<file path="config.mk">
export PLATFORM = asap7
export DESIGN_NAME = avr_serial_rx_flat
export DESIGN_NICKNAME = d
export VERILOG_FILES = /design/src/rtl/avr_serial_rx_if.sv /design/src/rtl/avr_serial_rx.sv /design/src/flat_wrapper.sv
export SDC_FILE = /design/constraint.sdc
export NUM_CORES = 1
export LEC_CHECK = 0
export BUFFER_PORTS_ARGS = -buffer_cell BUFx4_ASAP7_75t_R
export CORE_MARGIN = 1.5
export CORE_UTILIZATION = 53
export CORNER = BC
export DETAILED_ROUTE_END_ITERATION = 6
export PLACE_DENSITY = 0.84
export RECOVER_POWER = 50
export SLEW_MARGIN = 30
export SYNTH_ARGS = -nofsm -noshare
export SYNTH_HDL_FRONTEND = slang
export SYNTH_SLANG_ARGS = --single-unit
</file>
<file path="constraint.sdc">
# times in ps, capacitances in fF
create_clock -name clk -period 340 [get_ports clk]
set_clock_uncertainty 15 [all_clocks]
set_input_delay 34 -clock clk [delete_from_list [all_inputs] [get_ports clk]]
set_output_delay 34 -clock clk [all_outputs]
set_load 1 [all_outputs]
</file>
<file path="src/rtl/avr_serial_rx_if.sv">
// avr_serial_rx_if: one-entry valid/ready byte channel from the AVR receiver to FPGA logic
interface avr_serial_rx_if;
  logic [7:0] data;
  logic       data_valid;
  logic       data_ready;
  modport master (output data, output data_valid, input data_ready);
  modport slave  (input data, input data_valid, output data_ready);
endinterface

</file>
<file path="src/rtl/avr_serial_rx.sv">
// avr_serial_rx: 8N1 receiver for the AVR transmit line, gated by cclk readiness,
// with a one-entry holding register, framing-error and overrun pulses.
module avr_serial_rx #(
  parameter int CLK_PER_BIT       = 100,
  parameter int CCLK_READY_CYCLES = 512
) (
  input  logic            clk,
  input  logic            rst_n,
  input  logic            cclk,
  input  logic            rx,
  avr_serial_rx_if.master out,
  output logic            frame_err,
  output logic            overrun,
  output logic            rx_active
);
  localparam int CW = $clog2(CLK_PER_BIT);
  localparam int RW = $clog2(CCLK_READY_CYCLES + 1);
  typedef enum logic [2:0] {WAIT_CCLK, IDLE, START, DATA, STOP, BREAK} state_t;
  state_t        state_q;
  logic [1:0]    rx_sync_q, cclk_sync_q;
  logic [CW-1:0] cnt_q;
  logic [RW-1:0] rdy_cnt_q;
  logic [2:0]    bit_q;
  logic [7:0]    shift_q, data_q;
  logic          valid_q, frame_err_q, overrun_q, rx_active_q;
  logic          rxs, cclk_s, half, bit_end, byte_done;
  always_comb begin
    rxs       = rx_sync_q[1];
    cclk_s    = cclk_sync_q[1];
    half      = cnt_q == CW'(CLK_PER_BIT / 2 - 1);
    bit_end   = cnt_q == CW'(CLK_PER_BIT - 1);
    byte_done = state_q == STOP && cclk_s && bit_end && rxs;
  end
  // Synchronizers preset high so reset looks like an idle line.
  always_ff @(posedge clk or negedge rst_n)
    if (!rst_n) begin
      rx_sync_q   <= 2'b11;
      cclk_sync_q <= 2'b11;
    end else begin
      rx_sync_q   <= {rx_sync_q[0], rx};
      cclk_sync_q <= {cclk_sync_q[0], cclk};
    end
  always_ff @(posedge clk or negedge rst_n)
    if (!rst_n) begin
      state_q     <= WAIT_CCLK;
      cnt_q       <= '0;
      rdy_cnt_q   <= '0;
      bit_q       <= '0;
      shift_q     <= '0;
      frame_err_q <= 1'b0;
      rx_active_q <= 1'b0;
    end else begin
      frame_err_q <= 1'b0;
      if (state_q != WAIT_CCLK && !cclk_s) begin
        state_q     <= WAIT_CCLK;
        rdy_cnt_q   <= '0;
        rx_active_q <= 1'b0;
      end else begin
        case (state_q)
          WAIT_CCLK:
            if (!cclk_s) rdy_cnt_q <= '0;
            else if (rdy_cnt_q == RW'(CCLK_READY_CYCLES - 1)) begin
              state_q   <= IDLE;
              rdy_cnt_q <= '0;
            end else rdy_cnt_q <= rdy_cnt_q + 1'b1;
          IDLE:
            if (!rxs) begin
              state_q     <= START;
              cnt_q       <= '0;
              rx_active_q <= 1'b1;
            end
          START:
            if (half) begin
              cnt_q       <= '0;
              bit_q       <= '0;
              state_q     <= rxs ? IDLE : DATA;
              rx_active_q <= !rxs;
            end else cnt_q <= cnt_q + 1'b1;
          DATA:
            if (bit_end) begin
              cnt_q   <= '0;
              shift_q <= {rxs, shift_q[7:1]};
              bit_q   <= bit_q + 1'b1;
              if (bit_q == 3'd7) state_q <= STOP;
            end else cnt_q <= cnt_q + 1'b1;
          STOP:
            if (bit_end) begin
              cnt_q       <= '0;
              rx_active_q <= 1'b0;
              frame_err_q <= !rxs;
              state_q     <= rxs ? IDLE : BREAK;
            end else cnt_q <= cnt_q + 1'b1;
          BREAK:
            if (rxs) state_q <= IDLE;
          default: state_q <= WAIT_CCLK;
        endcase
      end
    end
  // A same-edge drain frees the slot, so the new byte replaces the old without overrun.
  always_ff @(posedge clk or negedge rst_n)
    if (!rst_n) begin
      data_q    <= '0;
      valid_q   <= 1'b0;
      overrun_q <= 1'b0;
    end else begin
      overrun_q <= 1'b0;
      if (byte_done) begin
        if (!valid_q || out.data_ready) begin
          data_q  <= shift_q;
          valid_q <= 1'b1;
        end else overrun_q <= 1'b1;
      end else if (valid_q && out.data_ready) valid_q <= 1'b0;
    end
  assign out.data       = data_q;
  assign out.data_valid = valid_q;
  assign frame_err      = frame_err_q;
  assign overrun        = overrun_q;
  assign rx_active      = rx_active_q;
endmodule

</file>
<file path="src/flat_wrapper.sv">
// flat-port wrapper written by rule: the top's interface ports become plain ports
module avr_serial_rx_flat 
#(
  parameter int CLK_PER_BIT       = 100,
  parameter int CCLK_READY_CYCLES = 512
)
  (clk, rst_n, cclk, rx, frame_err, overrun, rx_active, out_data, out_data_valid, out_data_ready);
  avr_serial_rx_if out_i ();
  input  logic clk;
  input  logic rst_n;
  input  logic cclk;
  input  logic rx;
  output logic frame_err;
  output logic overrun;
  output logic rx_active;
  output wire logic [$bits(out_i.data)-1:0] out_data;
  output wire logic [$bits(out_i.data_valid)-1:0] out_data_valid;
  input wire logic [$bits(out_i.data_ready)-1:0] out_data_ready;
  assign out_data = out_i.data;
  assign out_data_valid = out_i.data_valid;
  assign out_i.data_ready = out_data_ready;
  avr_serial_rx #(.CLK_PER_BIT(CLK_PER_BIT), .CCLK_READY_CYCLES(CCLK_READY_CYCLES)) u_core (.clk(clk), .rst_n(rst_n), .cclk(cclk), .rx(rx), .out(out_i), .frame_err(frame_err), .overrun(overrun), .rx_active(rx_active));
endmodule
</file>
==> Yosys cells after proc, flatten, opt, wreduce, memory -nomap -nowiden <==
Cells that the tools add are included.
{ "word_totals": {"reg_bits": 47, "out_inout_bits": 12, "wordCells": 97} }
{ "classes": {"mux": 36, "n_reduce_logical": 24, "n_eq_ne": 21, "addsub": 3, "bitwise_logic": 1} }
{ "ops": {"columns": ["cell", "count"], "rows": [
  ["$mux W10", 4],
  ["$mux W3", 12],
  ["$mux W7", 3],
  ["$pmux W7 S3", 1],
  ["$ne A3 B1 Y1 const B", 6],
  ["$pmux W3 S6", 1],
  ["$mux W1", 12],
  ["$add A10 B1 Y10 const B", 1],
  ["$eq A10 B9 Y1 const B", 1],
  ["$eq A3 B3 Y1 const B", 3],
  ["$reduce_and A4 Y1", 2],
  ["$reduce_and A8 Y1", 1],
  ["$add A7 B1 Y7 const B", 1],
  ["$eq A7 B6 Y1 const B", 1],
  ["$eq A7 B7 Y1 const B", 1],
  ["$eq A3 B2 Y1 const B", 2],
  ["$pmux W3 S2", 1],
  ["$reduce_and A3 Y1", 2],
  ["$reduce_bool A2 Y1", 3],
  ["$reduce_bool A3 Y1", 2],
  ["$logic_and A1 B1 Y1", 5],
  ["$ne A2 B1 Y1 const B", 2],
  ["$ne A2 B2 Y1 const B", 2],
  ["$reduce_and A2 Y1", 2],
  ["other kinds (12)", 14]
]} }

==> Longest topological paths before layout <==
Gate-level depths: netlist (run 1).
{ "depth": {"ltp_word": 6, "ltp_mapped": 9} }

==> Least setup slack after synthesis (run 1) <==
Ideal clock, no wire load.
{ "synth_path": {"kind": "register to register", "from": "register u_core.state_q[2]", "to": "register u_core.rdy_cnt_q[8]", "required_time_ps": 310.4, "path_stages_with_launch": 7, "period_less_slack_ps": 231.3, "setup_slack_ps": 108.7, "arrival_ps": 201.7, "path_cell_list": "DFFASRHQNx1 -> NAND3x2 -> OR4x1 -> OR2x6 -> OR5x1 -> XOR2x2 -> AND2x2"} }
{ "synth_between": {"elab_chain_len": 3} }
{ "synth_lines": {"columns": ["element", "line", "text"], "rows": [
  ["start: declaration", "avr_serial_rx.sv:19", "state_t state_q;"],
  ["start signal: assignment", "avr_serial_rx.sv:76", "state_q <= rxs ? IDLE : DATA;"],
  ["start signal: assignment", "avr_serial_rx.sv:91", "state_q <= rxs ? IDLE : BREAK;"],
  ["$reduce_bool A3 Y1", "avr_serial_rx.sv:54", "if (state_q != WAIT_CCLK && !cclk_s) begin"],
  ["$logic_and A1 B1 Y1", "avr_serial_rx.sv:54", null],
  ["$mux W10 / $reduce_bool A2 Y1 (equally long branches)", null, null],
  ["end signal: assignment", "avr_serial_rx.sv:65", "end else rdy_cnt_q <= rdy_cnt_q + 1'b1;"],
  ["end: declaration", "avr_serial_rx.sv:22", "logic [RW-1:0] rdy_cnt_q;"]
]} }
Several ways; a longest one is shown, not always the timed one.
A chain may end at the register's enable or synchronous reset.

==> Worst setup path after layout (run 1) <==
{ "layout_path": {"from": "register u_core.state_q[0]", "to": "register u_core.rdy_cnt_q[8]"} }
The elaborated chain is that of the path after synthesis.

==> impl_metrics.tcl, run 1 <==
set metrics [dict create \
    io_buffers 16 \
    outcome "finished clean" \
    crit_slowest_cell "DFFASRHQNx1" \
    syn_to_final_growth_pct 16.20 \
    reg2reg_depth 6 \
    hold_path_class "input pin to flip-flop" \
    vdd_drop_max_mv 2.440 \
    syn_avg_cell_area_um2 0.1468 \
    antenna_left 0 \
    finalCriticalPeriod_ps 269.2 \
    hold_violations 0 \
    routed_via_density 6.300 \
    yosys-top-cells-area "DFFASRHQNx1, NAND2x1, OA21x2" \
    cp-start-kind "flip-flop" \
    crit_family "simple AND/OR/NAND/NOR gates" \
    maxSlewViolCount 0 \
    tightest_slew_ps 133.5 \
    cp.arrival_ps 285 \
    post-cts-setup-buffers 0 \
    clock_tree.htree_level_count 2 \
    grt_pass1_vias 2306 \
    netlist.top_cell.by_area "DFFASRHQNx1" \
    core_region_area_um2 67.80 \
    crit_fanout 12 \
    synth_xor_area_share_pct 2.570 \
    n_antenna_cell 0 \
    drt_wl_total_um 621 \
    max_freq_mhz 3715 \
    place_congestion 0.5251 \
    synth_area_um2 37.44 \
    synth-compound-area-share_pct 18.96 \
    cpPeakStageDelay_ps 79 \
    hold_depth 3 \
    ys.flop_type "DFFASRHQNx1" \
    yosys_warnings 1 \
    die_area_um2 130.1 \
    setup_viol 0 \
    end_kind "flip-flop" \
    rsz0062_at_grt "false" \
    hp-start "cclk" \
    total_power_uw 244.1 \
    rows 30 \
    drive_above_1_share_pct 28.75 \
    wl_m3_um 313 \
    postSynthCellCount 255 \
    wl_m2_um 240 \
    yosys-top-cells-count "DFFASRHQNx1, INVx1, NAND2x1" \
    clock_path_buffers 2 \
    grt_util_all_layers_pct 5.801 \
    rrSetupSlack_ps 71 \
    yosysUniqueCellTypes 34 \
    cts_tree "built" \
    ys_ff_latch 47 \
    die_w_um 11.41 \
    r2r-start "u_core.state_q[0]" \
    slew_headroom_pct 58.29 \
    grt_pass1_wl_um 1037 \
    ioPinCount 17 \
    cts_resized 0 \
    overflow 0 \
    wl_m4_um 58 \
    path_buf_inv 0 \
    hold_end "u_core.cclk_sync_q[0]" \
    cts_made_buffers 5 \
    post_drt_wl_per_cell_um 1.605 \
    async_flop_share_pct 100.0 \
    drt-pass1-iter-count 2 \
    drc 0 \
    die_y_um 11.41 \
    drt_iter0_drc 45 \
    r2r-end "u_core.rdy_cnt_q[8]" \
    p_per_area_mw_per_mm2 5611 \
    ys_seq_area_share_pct 47.59 \
    dp_hpwl_um 459.5 \
    grt_start_max_net_pins 39 \
    path_clk_slew_ps 32 \
    post-route-period-util_pct 79.17 \
    setup_tns_ps 0 \
    initial_core_util_pct 55.23 \
    maxCapViolCount 0 \
    synth_fa_ha_area_share_pct 0.7009 \
    power_leakage_uw 0.02158 \
    clockRootBuffer "BUFx2" \
    critPathKind "flip-flop to flip-flop" \
    synth_most_common_cell "DFFASRHQNx1" \
    synth_comb_area_leader "simple AND/OR/NAND/NOR gates" \
    vias 2438 \
    synthSimpleGateAreaFrac_pct 24.14 \
    clock_latency_ps 43 \
    synthDominantCellAreaShare_pct 47.59 \
    clock_sinks 47 \
    path_cells "NAND3x2 -> OR4x1 -> OR2x6 -> OR5x1 -> XOR2x2 -> AND2x2" \
    worstPathRequired_ps 355 \
    final_nets 331 \
]
per-layer routing:
| metal | vias to the layer above | part of all wire, % | global-route usage, % |
|---|---|---|---|
| M1 | 960 | - | - |
| M2 | 1333 | 39 | 13.62 |
| M3 | 134 | 50 | 11.78 |
| M4 | 11 | 9.3 | 1.554 |
| M5 | 0 | 1.4 | 1.233 |
| M6 | 0 | 0 | 0 |
| M7 | - | 0 | 0 |
layout by cell type, fill, tap and decap left out, types with 2 or more instances in the layout:
cell         instances
OR2x2               10
AND2x2              17
INVx1               31
AO32x1               5
OR3x1                7
OR4x1                7
OR5x1                5
INVx4                2
TIEHIx1             47
XOR2x2               6
AO21x1              13
NOR2x1               7
OA21x2              15
AOI21x1             11
AND3x1               9
NAND2x1             25
OAI22x1              2
BUFx3                3
OAI21x1              7
BUFx4               15
BUFx2               15
AND4x1               4
AO22x1               2
OA211x2              3
DFFASRHQNx1         47
MAJx2                2
repair_timing:
action                                  CTS  global route
endpoints found under the setup margin    0             0
endpoints found under the hold margin    46             1
hold buffers                              8             1
power breakdown:
part / internal [µW] / switching [µW]
combinational: 6.79 / 14.5
clock: 27.2 / 74.1
sequential: 120 / 1.94
total: 154 / 90.6
state kept, by name, indices dropped and copies added, names as in the netlist:
register               count
u_core.state_q             3
u_core.overrun             1
u_core.rx_sync_q           2
u_core.cclk_sync_q         2
u_core.rx_active           1
u_core.rdy_cnt_q          10
u_core.cnt_q               7
u_core.bit_q               3
u_core.shift_q             8
u_core.out.data_valid      1
u_core.frame_err           1
u_core.out.data            8
cell families (layout without fill, tap and decap cells):
kind of cell               after synthesis  after routing
and+or+nand+nor                         95             95
AOI/OAI and AO/OA                       63             63
DFF                                     47             47
buffers and inverters                   41             67
xor gates and xnor gates                 6              6
adders and majority gates                2              2
other                                    1             47
worst reg2reg max path: stages, from the launching register on:
cell and delay, ps:
DFFASRHQNx1 79, NAND3x2 25, OR4x1 39, OR2x6 25, OR5x1 35, XOR2x2 25
AND2x2 14
worst max-delay path by stage:
stage / endpoint / startpoint / cells after the start / slack (ps)
2_1_floorplan: u_core.rdy_cnt_q[8] / u_core.state_q[2] / 6 / 109
3_3_place_gp: u_core.rdy_cnt_q[8] / u_core.state_q[0] / 6 / 83
3_5_place_dp: u_core.rdy_cnt_q[8] / u_core.state_q[0] / 6 / 77
4_1_cts: u_core.rdy_cnt_q[8] / u_core.state_q[0] / 6 / 73
5_1_grt: u_core.rdy_cnt_q[8] / u_core.state_q[0] / 6 / 67
6_report: u_core.rdy_cnt_q[8] / u_core.state_q[0] / 6 / 71
metrics by stage:
step           setup WS [ps]  util, %  instance area, µm²  std cells  hold WS (ps)
2_1_floorplan          108.7        -               39.45        301        -6.792
3_3_place_gp           82.50    62.30               42.24        370         15.90
3_5_place_dp           76.92    62.30               42.24        370         16.62
4_1_cts                73.15    64.11               43.46        386        0.8207
5_1_grt                67.39    64.17               43.51        387        0.1603
6_report               70.81    64.17               43.51        387         2.298
layout make-up:
cell class	count	area (µm²)
repair buffers	28	2.522
fillers	372	24.29
flip-flops and latches	47	17.82
multi-input cells	166	17.36
clock buffers	5	0.3645
well taps	60	1.750
inverters	31	1.356
clock inverters	3	0.2770
tie cells	47	2.056
Note: power is estimated with default switching activity, not from simulation.
==> run 2, diff against run 1 <==
--- a/config.mk
+++ b/config.mk
@@ -10,7 +10,7 @@
 export CORE_UTILIZATION = 53
 export CORNER = BC
 export DETAILED_ROUTE_END_ITERATION = 6
-export PLACE_DENSITY = 0.84
+export PLACE_DENSITY = 0.87
 export RECOVER_POWER = 50
 export SLEW_MARGIN = 30
 export SYNTH_ARGS = -nofsm -noshare
==> constraint.sdc (replaced) <==
# times in ps, capacitances in fF
create_clock -name clk -period 230 [get_ports clk]
set_clock_uncertainty 15 [all_clocks]
set_input_delay 23 -clock clk [delete_from_list [all_inputs] [get_ports clk]]
set_output_delay 23 -clock clk [all_outputs]
set_load 1 [all_outputs]
==> impl_metrics.tcl, run 2 (synthesized netlist as in run 1, its figures left out) <==
set metrics [dict create \
    outcome "finished clean" \
    syn_to_final_growth_pct 22.12 \
    drive_above_1_share_pct 33.52 \
    initial_core_util_pct 55.23 \
    maxCapViolCount 0 \
    cts_tree "built" \
    drt_iter0_drc 82 \
    hold_violations 0 \
    drc 0 \
    die_area_um2 130.1 \
    setup_viol 0 \
    drt_wl_total_um 635 \
    tightest_slew_ps 145.1 \
    clockRootBuffer "BUFx2" \
    rsz0062_at_grt "false" \
    largest_reg_flops 10 \
    io_buffers 16 \
    grt_pass1_wl_um 1082 \
    grt_start_max_net_pins 44 \
    antenna_left 0 \
    critPathKind "flip-flop to flip-flop" \
    overflow 0 \
    holdWs_ps 2.395 \
    path_clk_slew_ps 35 \
    cts_made_buffers 5 \
    post_drt_wl_per_cell_um 1.553 \
    post-route-period-util_pct 99.05 \
    n_antenna_cell 0 \
    max_freq_mhz 4390 \
    finalCriticalPeriod_ps 227.8 \
    clock_path_buffers 2 \
    setup_tns_ps 0 \
    cp-start-kind "flip-flop" \
    multi_input_area_um2 17.36 \
    rows 30 \
    p_per_area_mw_per_mm2 8002 \
    worstPathRequired_ps 244 \
    clock_latency_ps 44 \
    die_w_um 11.41 \
    clock_sinks 47 \
    end_kind "flip-flop" \
    slew_headroom_pct 54.66 \
    place_congestion 0.5455 \
    vdd_drop_max_mv 3.479 \
    grt_util_all_layers_pct 6.020 \
    core_region_area_um2 67.80 \
    final_cell_mix "DFFASRHQNx1, TIEHIx1, INVx1" \
    routed_via_density 6.374 \
    n_fill_cell 353 \
    cp.arrival_ps 242 \
    clock_tree.htree_level_count 2 \
    regArea_um2 17.82 \
    crit_fanout 7 \
    ioPinCount 17 \
    dp_hpwl_um 464.7 \
    final_nets 353 \
    power_leakage_uw 0.02427 \
    maxSlewViolCount 0 \
    drt-pass1-iter-count 4 \
    largest-register "u_core.rdy_cnt_q" \
    grt_pass1_vias 2348 \
    vias 2607 \
    setup_ws_ps 2.186 \
    die_y_um 11.41 \
    hold_path_class "input pin to flip-flop" \
    dp_slack_ps 9.393 \
]
[run 2: worst max-delay path: stages, from the launching register on]
cell and delay [ps]:
DFFASRHQNx1 64, BUFx3 24, NAND2x1 14, OR2x2 19, OA21x2 20, OR2x2 22
AO21x1 14, AO32x1 19
[run 2: path summary, 6_finish.rpt]
check                      depth (start not counted)  slack [ps]                     to                 from
max reg2reg                                        7           2        u_core.cnt_q[4]    u_core.state_q[0]
max                                                7           2        u_core.cnt_q[4]    u_core.state_q[0]
min reg2reg                                        1          17    u_core.rx_sync_q[1]  u_core.rx_sync_q[0]
max in group asynchronous                          5         128        u_core.cnt_q[6]                rst_n
min                                                4           2  u_core.cclk_sync_q[0]                 cclk
min in group asynchronous                          5          10  u_core.cclk_sync_q[0]                rst_n
[run 2: metrics by stage]
step	utilization, %	power [µW]	cell area (µm²)	std cells
3_3_place_gp	64.41	214.9	43.67	385
5_1_grt	67.44	378.0	45.72	409
6_report	67.44	365.9	45.72	409
4_1_cts	67.05	367.3	45.46	406
2_1_floorplan	-	203.4	39.45	301
3_5_place_dp	64.41	215.3	43.67	385
[run 2: layout make-up]
cell class,count,share of cell area [%]
clock buffers,5,0.7972
multi-input cells,166,37.98
repair buffers,50,9.885
clock inverters,3,1.052
tie cells,47,4.496
well taps,60,3.827
inverters,31,2.997
flip-flops and latches,47,38.97
[run 2: timing repair]
item / 4_1_cts / 5_1_grt
endpoints found under the hold margin: 51 / 1
endpoints found under the setup margin: 0 / 8
resized for setup: 0 / 1
setup buffers: 0 / 2
hold buffers: 13 / 1
[run 2: where the power goes]
group	switching (µW)	total (µW)	internal, µW	leakage (µW)
logic	22.5	35.9	13.4	0.0191
clock network	110	151	40.4	0.000426
registers	2.58	179	177	0.00477
total	135	366	230	0.0243
[run 2: routing by layer]
layer	up-vias	GRT usage (%)	wire length, µm
M1	1004	-	-
M2	1437	13.76	236
M3	157	12.21	333
M4	9	1.943	56
M5	0	1.356	9
M6	0	0	0
M7	-	0	0
